===== src/rtl/mem_arbiter.sv =====
// Shared-RAM arbiter for CPUS cores, each with an I-port and a D-port.
// D-requests beat I-requests; cores are scanned round-robin from rr.
module mem_arbiter #(
    parameter  int CPUS = 2,
    localparam int GW   = (CPUS > 1) ? $clog2(CPUS) : 1
) (
    input  logic                 CLK,
    input  logic                 nRST,
    input  logic [CPUS-1:0]      iREN,
    input  logic [32*CPUS-1:0]   iaddr,
    output logic [CPUS-1:0]      iwait,
    output logic [32*CPUS-1:0]   iload,
    input  logic [CPUS-1:0]      dREN,
    input  logic [CPUS-1:0]      dWEN,
    input  logic [32*CPUS-1:0]   daddr,
    input  logic [32*CPUS-1:0]   dstore,
    output logic [CPUS-1:0]      dwait,
    output logic [32*CPUS-1:0]   dload,
    output logic                 ramREN,
    output logic                 ramWEN,
    output logic [31:0]          ramaddr,
    output logic [31:0]          ramstore,
    input  logic [31:0]          ramload,
    input  logic [1:0]           ramstate,
    output logic [7:0]           err_count,
    output logic                 dbg_state,
    output logic [GW-1:0]        dbg_gcore,
    output logic                 dbg_gdata,
    output logic [GW-1:0]        dbg_rr
);

    localparam logic [1:0] RAM_ACCESS = 2'd2;
    localparam logic [1:0] RAM_ERROR  = 2'd3;

    typedef enum logic {IDLE = 1'b0, GRANT = 1'b1} state_t;

    state_t        state, state_next;
    logic [GW-1:0] gcore, gcore_next;
    logic          gdata, gdata_next;
    logic [GW-1:0] rr, rr_next;
    logic [7:0]    err_q, err_next;

    logic [CPUS-1:0] dreq, ireq;
    logic [CPUS-1:0] rot_d, rot_i;
    logic            d_found, i_found;
    int              d_off, i_off;
    int              pos;
    logic            sel_valid, sel_data;
    logic [GW-1:0]   sel_core;

    logic            g_iren, g_dren, g_dwen, g_req;
    logic [31:0]     g_iaddr, g_daddr, g_dstore;

    assign dreq = dREN | dWEN;
    assign ireq = iREN;

    // Rotating the request vectors by rr turns the round-robin scan into a
    // fixed lowest-bit-first search.
    assign rot_d = CPUS'({dreq, dreq} >> rr);
    assign rot_i = CPUS'({ireq, ireq} >> rr);

    always_comb begin
        d_found   = 1'b0;
        i_found   = 1'b0;
        d_off     = 0;
        i_off     = 0;
        pos       = 0;
        sel_valid = 1'b0;
        sel_data  = 1'b0;
        sel_core  = '0;
        for (int j = 0; j < CPUS; j++) begin
            if (!d_found && rot_d[j]) begin
                d_found = 1'b1;
                d_off   = j;
            end
            if (!i_found && rot_i[j]) begin
                i_found = 1'b1;
                i_off   = j;
            end
        end
        if (d_found) begin
            sel_valid = 1'b1;
            sel_data  = 1'b1;
            pos       = int'(rr) + d_off;
        end else if (i_found) begin
            sel_valid = 1'b1;
            pos       = int'(rr) + i_off;
        end
        if (pos >= CPUS) begin
            pos = pos - CPUS;
        end
        sel_core = GW'(pos);
    end

    // Live inputs of the granted core.
    always_comb begin
        g_iren   = 1'b0;
        g_dren   = 1'b0;
        g_dwen   = 1'b0;
        g_iaddr  = '0;
        g_daddr  = '0;
        g_dstore = '0;
        for (int n = 0; n < CPUS; n++) begin
            if (gcore == GW'(n)) begin
                g_iren   = iREN[n];
                g_dren   = dREN[n];
                g_dwen   = dWEN[n];
                g_iaddr  = iaddr[32*n +: 32];
                g_daddr  = daddr[32*n +: 32];
                g_dstore = dstore[32*n +: 32];
            end
        end
    end

    assign g_req = gdata ? (g_dren | g_dwen) : g_iren;

    always_ff @(posedge CLK or negedge nRST) begin
        if (!nRST) begin
            state <= IDLE;
            gcore <= '0;
            gdata <= 1'b0;
            rr    <= '0;
            err_q <= '0;
        end else begin
            state <= state_next;
            gcore <= gcore_next;
            gdata <= gdata_next;
            rr    <= rr_next;
            err_q <= err_next;
        end
    end

    always_comb begin
        state_next = state;
        gcore_next = gcore;
        gdata_next = gdata;
        rr_next    = rr;
        err_next   = err_q;
        ramREN     = 1'b0;
        ramWEN     = 1'b0;
        ramaddr    = '0;
        ramstore   = '0;
        iwait      = '1;
        dwait      = '1;
        case (state)
            IDLE: begin
                if (sel_valid) begin
                    state_next = GRANT;
                    gcore_next = sel_core;
                    gdata_next = sel_data;
                end
            end
            GRANT: begin
                ramREN   = gdata ? g_dren : g_iren;
                ramWEN   = gdata ? g_dwen : 1'b0;
                ramaddr  = gdata ? g_daddr : g_iaddr;
                ramstore = gdata ? g_dstore : 32'd0;
                if (ramstate == RAM_ACCESS) begin
                    for (int n = 0; n < CPUS; n++) begin
                        if (gcore == GW'(n)) begin
                            if (gdata) begin
                                dwait[n] = 1'b0;
                            end else begin
                                iwait[n] = 1'b0;
                            end
                        end
                    end
                    state_next = IDLE;
                    if (int'(gcore) == CPUS - 1) begin
                        rr_next = '0;
                    end else begin
                        rr_next = gcore + GW'(1);
                    end
                end else if (!g_req) begin
                    // Requester withdrew: release without ack or rr advance.
                    state_next = IDLE;
                end
                if (ramstate == RAM_ERROR && err_q != 8'hFF) begin
                    err_next = err_q + 8'd1;
                end
            end
            default: state_next = IDLE;
        endcase
    end

    assign iload     = {CPUS{ramload}};
    assign dload     = {CPUS{ramload}};
    assign err_count = err_q;
    assign dbg_state = state;
    assign dbg_gcore = gcore;
    assign dbg_gdata = gdata;
    assign dbg_rr    = rr;

endmodule


===== config.mk =====
export PLATFORM = asap7
export DESIGN_NAME = mem_arbiter
export DESIGN_NICKNAME = d
export VERILOG_FILES = /design/src/rtl/mem_arbiter.sv
export SDC_FILE = /design/constraint.sdc
export NUM_CORES = 1
export LEC_CHECK = 0
export ABC_AREA = 1
export BUFFER_PORTS_ARGS = -buffer_cell BUFx2_ASAP7_75t_R
export CAP_MARGIN = 20
export CORE_AREA = 0.8 0.8 14.3 14.5
export CORNER = WC
export DETAILED_ROUTE_END_ITERATION = 10
export DIE_AREA = 0 0 15.1 15.3
export GPL_ROUTABILITY_DRIVEN = 0
export SLEW_MARGIN = 20
export SYNTH_ARGS = -nofsm -noshare
export SYNTH_HDL_FRONTEND = slang
export SYNTH_SLANG_ARGS = --single-unit

===== constraint.sdc =====
# times in ps, capacitances in fF
create_clock -name CLK -period 516 [get_ports CLK]
set_input_delay 129 -clock CLK [delete_from_list [all_inputs] [get_ports CLK]]
set_output_delay 129 -clock CLK [all_outputs]
set_load 1 [all_outputs]

Yosys cells after proc, flatten, opt, wreduce, memory -nomap -nowiden --
Cells that the tools add are included.
Operators by class: add/subtract/negate cells 5, magnitude comparators 1, eq/ne operators 3, shift operators 2, multiplexer cells 42, bitwise gates (word level) 3, reductions and logical operators 8
Operators by type and width (count):
- 2-to-1 mux 32 bit | 9
- adder 2 x 32 -> 32 bit | 2
- >= comparator 32 x 3 -> 1 bit, second input constant | 1
- 2-to-1 mux 1 bit | 28
- adder 8 x 1 -> 8 bit, second input constant | 1
- 2-to-1 mux 2 bit | 4
- inequality test 8 bit, second input constant | 1
- right shift 4 x 1 -> 2 bit | 2
- AND reduction 2 bit | 3
- == test 2 bit, second input constant | 2
- logical AND 1 bit | 3
- zero test 1 bit | 2
- OR 2 bit | 1
- case mux 1 bit (2 select lines) | 1
- adder 1 bit, second input constant | 1
- NOT 1 bit | 1
- OR 1 bit | 1
- subtractor 1 bit, second input constant | 1
Storage, ports and cells: register bits 12, input bits 234, output and inout bits 210, logic and storage cells 69

Logic depth before layout (Yosys ltp) --
Gate-level depths: netlist (run 1).
word-level depth 10, gate-level depth with buffers 6, depth with buffers taken out 6

Least setup slack after synthesis (run 1) --
Ideal clock, no wire load.
path type register to output, start reg gcore (netlist: dbg_gcore), end out ramaddr[14], arrival time 310.0 ps, data required time 387.0 ps, path slack 77.0 ps, cell stages (with the launch flop) 6, path buffers 2, cell sequence DFFASRHQNx1 > BUFx12f > AND2x4 > BUFx2 > AO22x1 > OA21x2
On the way: word-level cells in the longest chain between the ends 3, elaborated cells between the ends (all ways) 4, classes of those cells mux (4)
Ends and longest elaborated chain:
- start, declared | RTL line 38 | logic [GW-1:0] gcore, gcore_next;
- start signal, assigned | RTL line 126 | gcore <= gcore_next;
- 2-to-1 mux 32 bit | RTL line 104 | if (gcore == GW'(n)) begin
- 2-to-1 mux 32 bit (*) | RTL line 156 | ramaddr = gdata ? g_daddr : g_iaddr;
- 2-to-1 mux 32 bit (*) | RTL line 145 | case (state)
- end, declared | RTL line 21 | output logic [31:0] ramaddr,
Mark *: on every way between the ends. The rest lies on a longest branch, timed or not.

Final worst setup path (run 1) --
start reg gcore (netlist: dbg_gcore), end out ramaddr[6]
The elaborated chain is that of the path after synthesis.

==> results of run 1 <==
[cells by family after synthesis]
| kind of cell | Yosys count |
|---|---|
| AO/OA/AOI/OAI | 148 |
| buffers and inverters | 175 |
| AND/OR/NAND/NOR | 73 |
| other | 1 |
| flip-flops | 12 |
| XOR/XNOR | 6 |
[per-stage QoR]
step                total power [uW]  hold WS, ps  setup TNS [ps]  worst slack [ps]  std cells
global placement                 429         85.5           -48.6             -6.18        658
detailed placement               428         88.5           -73.9             -8.02        658
floorplan                        349         80.9               0              77.0        426
finish                           508         61.2           -1064             -23.6        681
global route                     533         62.2           -1950             -38.5        681
CTS                              470         62.3            -882             -21.4        669
[power groups by stage]
stage	logic (uW)	registers (uW)	clock network [uW]
2_1_floorplan	310	38.2	0
3_3_place_gp	388	41.5	0
3_5_place_dp	386	41.6	0
4_1_cts	411	37.9	20.9
5_1_grt	472	38.8	21.6
6_report	449	38.0	20.6
[per-layer routing]
metal	up-vias	global-route usage	wire [um]
M1	1640	-	-
M7	-	0	0
M2	2123	0.177	592
M3	404	0.135	630
M6	0	0.0173	35
M5	108	0.0419	180
M4	239	0.0378	255
[worst paths after layout]
| path | from | to | slack (ps) | depth (start not counted) |
|---|---|---|---|---|
| setup / recovery | dbg_gcore$_DFFE_PN0P_ | ramaddr[6] | -24 | 7 |
| hold / removal | nRST | err_count[4]$_DFFE_PN0P_ | 61 | 1 |
| setup reg to reg | err_count[0]$_DFFE_PN0P_ | err_count[0]$_DFFE_PN0P_ | 133 | 4 |
| hold reg to reg | err_count[7]$_DFFE_PN0P_ | err_count[6]$_DFFE_PN0P_ | 86 | 1 |
| max in group asynchronous | nRST | dbg_rr$_DFFE_PN0P_ | 431 | 1 |
| min in group CLK | err_count[7]$_DFFE_PN0P_ | err_count[6]$_DFFE_PN0P_ | 86 | 1 |
[cell type report]
| class | count | area share |
|---|---|---|
| multi-input cells | 230 | 0.445 |
| repair buffers | 307 | 0.400 |
| flip-flops and latches | 12 | 0.0760 |
| well taps | 100 | 0.0487 |
| inverters | 16 | 0.0141 |
| tie cells | 12 | 0.00877 |
| clock buffers | 4 | 0.00804 |
[state kept, by name, summed over array words and instances (netlist names)]
register and flops:
dbg_gcore 1, dbg_gdata 1, dbg_rr 1, dbg_state 1, err_count 8
[synth_stat cells (all sizes together)]
cell | n | share of area
AND3 | 3 | 0.0063
NAND2 | 14 | 0.028
OR2 | 2 | 0.0040
XOR2 | 5 | 0.018
INV | 16 | 0.018
AOI21 | 3 | 0.0080
OAI22 | 1 | 0.0033
DFFASRHQN | 12 | 0.10
AO22 | 96 | 0.29
TIEHI | 1 | 0.00099
NAND3 | 1 | 0.0036
XNOR2 | 1 | 0.0036
AND2 | 38 | 0.077
NOR2 | 15 | 0.035
AO21 | 3 | 0.0060
OAI21 | 12 | 0.032
BUF | 159 | 0.29
OA21 | 33 | 0.077
[layout by cell type, fill, tap and decap left out, drive strengths merged]
master / n
OR2: 2
DFFASRHQN: 12
AO22: 96
XNOR2: 1
AND3: 3
XOR2: 5
AND2: 38
NAND3: 1
NOR2: 18
OA21: 33
NAND2: 14
TIEHI: 12
BUF: 311
AO21: 3
OAI22: 1
OAI21: 12
INV: 16
AOI21: 3
[timing repair]
action                                  CTS  global route
endpoints found under the setup margin   67            69
pin swaps                                 6            14
gates resized for setup                  15            52
gates cloned                              2             1
setup buffers                             5            11
hold endpoints to repair                  0             0
==> results.md, run 1 <==
- Post-synthesis simple-gate area fraction: 0.154
- Lkg Pwr: around 0.73 uW
- Pwr per Cell Area: around 8500 nW/um^2
- Tcrit/Tclk final: 1.05
- Clock Tree Buf Depth: 2
- DRC Markers: 0
- Worst-Skew Late Latency: about 69 ps
- Pin count of the biggest net entering global routing: between 40 and 50
- Post-synthesis xor/xnor area fraction: 0.0219
- Total GRT Usage: 0.0812
- Pint: between 200 and 300 uW
- Root Buffer: BUFx4
- Kind of cell adding the most delay to the critical path: buffers and inverters
- Final core utilization: 0.330
- Logic pwr share: 0.885
- Drt wl/cell: roughly 2.5 um
- Final setup fails: between 60 and 70
- Largest family of logic cells by synthesized area: compound AO/OA/AOI/OAI gates
- Via/cell ratio: 6.63
- Die height: around 15 um
- Sw frac: 0.413
- CP endpoint kind: output pin
- Post-synthesis cell area: 44.0 sq um
- Sequential area share after synthesis: 0.103
- Setup Skew: between 2 and 3 ps
- Post-synthesis compound-gate area fraction: 0.412
- Share of layout cells above drive strength 1: 0.719
- Violation count after the first detailed-routing iteration: ~120
- Placed Area: between 50 and 60 sq um
- Die Footprint: 231 sq um
- Post-Syn Instances: between 400 and 500
- Post-DP HPWL: ~1300 um
- Cts hold-fix bufs: 0
- Tmin final: between 500 and 600 ps
- Clk sink count: 12
- Port Buf Inserts: roughly 280
- Largest stage delay on the critical path: about 100 ps
- Sw Pwr: ~210 uW
- HP Class: in2async
- TritonRoute pass-1 iters: 3
- Critical path type: reg2out
- Synth cell types: 27
- Cell area after layout: around 60 sq um
- Row count: 50
- Area of the multi-input gates: 26.6 sq um
- Slew margin rel.: 0.424
- Syn Area/Cell: roughly 0.11 sq um
- CP cell instances: BUFx3 > INVx4 > NOR2x2 > BUFx6f > AO22x1 > OA21x2 > BUFx2
- Max Cap Viol: 0
- Clk pin slew, worst setup/hold paths: between 20 and 30 ps
- Reg area: 4.55 sq um
- Max Slew Vio Count: 0
- Unrepaired setup endpoints after global routing: true
- Via count: approximately 4500
- CTS tree: done
- Fin nets: 816
- ANT nets after route: 0
- First-pass GRT wire length: 2360 um
- Final hold violations: 0
- Core outline area: about 180 sq um
- Area growth syn-to-layout: 36.0%
- Die span in x: 15.1 um
- Post-synthesis adder-cell area fraction: 0
- Violated checks: negative setup slack
- Required @ worst endpoint: a little under 400 ps
- CP Buf/Inv Count: 4
- Top Ports: 444
- CTS buffer count: 3
- Slew of the pin with the lowest slew margin: between 150 and 200 ps
- Filler instances: between 800 and 900
- Grt total ovfl: 0
- Fin worst setup slack: -23.6 ps
- Diodes inserted: 0
- CP max stage cell: DFFASRHQNx1
- H-Tree Depth: 1
- F_max: 1850 MHz
- Synthesis Warnings: 1
- Sequential share of power: 0.075
- Yosys reg bits: 12
- Clock share of power: 0.041
- Worst Path Max Fanout: 22
- Status: finished, violations left
- Worst setup SP type: flip-flop
- Number of global-route vias before repair: 4294
- Initial Utilization: 0.242
- Total wire length: 1690 um
- Worst IR drop on VDD: 2.62 mV
- Crit path DAT: approximately 400 ps
Power figures use the tool's default switching activity.
==> run 2: changes to the inputs <==
PLACE_DENSITY = 0.6   (was unset)
TNS_END_PERCENT = 50   (was unset)
==> results.md, run 2 (synthesis results as in run 1) <==
- Via count: 4491 (-0.51%)
- Max Cap Viol: 0 (unchanged)
- HP Class: in2async
- Total GRT Usage: 0.0812 (unchanged)
- WHS: 61.2 ps (-0.00880 ps)
- Max reg flops: 8 (unchanged)
- Clk pin slew, worst setup/hold paths: 26 ps (about the same)
- Grt total ovfl: 0 (unchanged)
- ANT nets after route: 0 (unchanged)
- Sw frac: 0.416 (+0.00327)
- Worst-Skew Late Latency: 69 ps (about the same)
- Critical path type: reg2out
- Placed Area: 56.1 sq um (unchanged)
- Cts hold-fix bufs: 0 (unchanged)
- Via/cell ratio: 6.60 (-0.36%)
- Sw Pwr: 204 uW (-2.4%)
- Status: finished, violations left
- Max Slew Vio Count: 0 (unchanged)
- Cell area after layout: 59.1 sq um (-1.3%)
- Sequential share of power: 0.077 (+0.002)
- R2R Setup Slk: 133 ps (about the same)
- TritonRoute pass-1 iters: 2 (-1)
- CTS buffer count: 3 (unchanged)
- Number of global-route vias before repair: 4293 (-0.023%)
- Initial Utilization: 0.242 (unchanged)
- Clk sink count: 12 (unchanged)
- Violated checks: negative setup slack
- Die span in x: 15.1 um (unchanged)
- Final core utilization: 0.325 (-0.00418)
- Most frequent cells in the layout: BUFx2, AO22x1, AND2x2
- Top Ports: 444 (unchanged)
- Lkg Pwr: 0.707 uW (-3.5%)
- Drt wl/cell: 2.49 um (about the same)
- Tmin final: 540 ps (+0.329 ps)
- Unrepaired setup endpoints after global routing: true
- Slew of the pin with the lowest slew margin: 184 ps (-0.0273 ps)
- Total wire length: 1690 um (-0.12%)
- Setup Skew: 2.65 ps (-0.00271 ps)
- Clock share of power: 0.042 (about the same)
- Worst IR drop on VDD: 2.40 mV (-8.4%)
- Port Buf Inserts: 283 (unchanged)
- Post-DP HPWL: 1340 um (unchanged)
- Required @ worst endpoint: 387 ps (about the same)
- CTS tree: done
- Die height: 15.3 um (unchanged)
- Leading cell type in the layout, fill and taps excluded: BUFx2
- Register-to-Register Path Depth: 4 (unchanged)
- Total Power: 492 uW (-3.2%)
- Clock Tree Buf Depth: 2 (unchanged)
- Logic pwr share: 0.881 (-0.004)
- Tcrit/Tclk final: 1.05 (about the same)
- CP endpoint kind: output pin
- Pwr per Cell Area: 8320 nW/um^2 (-2.0%)
- Crit path DAT: 411 ps (about the same)
- Violation count after the first detailed-routing iteration: 70 (-41%)
- Share of layout cells above drive strength 1: 0.703 (-0.0160)
- F_max: 1850 MHz (about the same)
- Worst Path Max Fanout: 22 (unchanged)
- Pin count of the biggest net entering global routing: 44 (unchanged)
- Slew margin rel.: 0.425 (about the same)
- Fin worst setup slack: -24.0 ps (-0.329 ps)
- Fin nets: 815 (-0.12%)
- Root Buffer: BUFx4
- DRC Markers: 0 (unchanged)
- Final setup fails: 65 (unchanged)
- Final hold violations: 0 (unchanged)
- H-Tree Depth: 1 (unchanged)
- Diodes inserted: 0 (unchanged)
- First-pass GRT wire length: 2360 um (unchanged)
- Area growth syn-to-layout: 34.3%
- Die Footprint: 231 sq um (unchanged)
- Worst setup SP type: flip-flop
- Pint: 286 uW (-3.7%)
- Row count: 50 (unchanged)
- Core outline area: 182 sq um (unchanged)
[run 2: cell count changes in the layout (fill, tap and decap cells not counted), sizes merged]
cell,delta
NOR2,-1
[run 2: power groups by stage]
| stage | sequential, uW | clock, uW | combinational [uW] |
|---|---|---|---|
| detailed placement | 41.6 | 0 | 386 |
| global route | 38.8 | 21.6 | 457 |
| CTS | 37.9 | 20.9 | 411 |
| finish | 38.1 | 20.6 | 433 |
| global placement | 41.5 | 0 | 388 |
| floorplan | 38.2 | 0 | 310 |
[run 2: per-stage QoR]
stage / TNS (ps) / setup slack (ps) / std cells
floorplan: 0 / 77.0 / 426
global placement: -48.6 / -6.18 / 658
detailed placement: -73.9 / -8.02 / 658
CTS: -882 / -21.4 / 669
global route: -1983 / -38.5 / 680
finish: -1109 / -24.0 / 680
[run 2: final timing paths]
path	from	end
hold reg to reg	err_count[7]$_DFFE_PN0P_	err_count[6]$_DFFE_PN0P_
setup / recovery	dbg_gcore$_DFFE_PN0P_	ramaddr[6]
setup reg to reg	err_count[0]$_DFFE_PN0P_	err_count[0]$_DFFE_PN0P_
max in group asynchronous	nRST	dbg_state$_DFF_PN0_
hold / removal	nRST	err_count[4]$_DFFE_PN0P_
min in group CLK	err_count[7]$_DFFE_PN0P_	err_count[6]$_DFFE_PN0P_
[run 2: final cells by class]
type                       instances  area (sq um)
tap                              100          2.92
fill                             910           122
multi-input combinational        229          26.3
inverter                          16         0.846
timing repair buffer             307          23.5
sequential                        12          4.55
clock buffer                       4         0.481
tie                               12         0.525
[run 2: layer usage]
metal / wire, um / global-route usage / vias to the layer above / share of wire
M1: - / - / 1637 / -
M2: 601 / 0.177 / 2123 / 0.36
M3: 632 / 0.135 / 383 / 0.37
M4: 242 / 0.0378 / 240 / 0.14
M5: 178 / 0.0419 / 108 / 0.11
M6: 35 / 0.0173 / 0 / 0.021
M7: 0 / 0 / - / 0
[run 2: critical path, cell delays in order, from the launching register on]
cell and delay, ps:
DFFASRHQNx1 100, BUFx3 43, INVx4 13, NOR2x2 21
BUFx6f 38, AO22x1 49, OA21x2 37, BUFx2 31
[run 2: what timing repair did]
item	CTS	global route
gates resized for setup	15	28
setup endpoints to repair	67	69
endpoints found under the hold margin	0	0
gates cloned	2	0
pin swaps	6	7
setup buffers	5	11
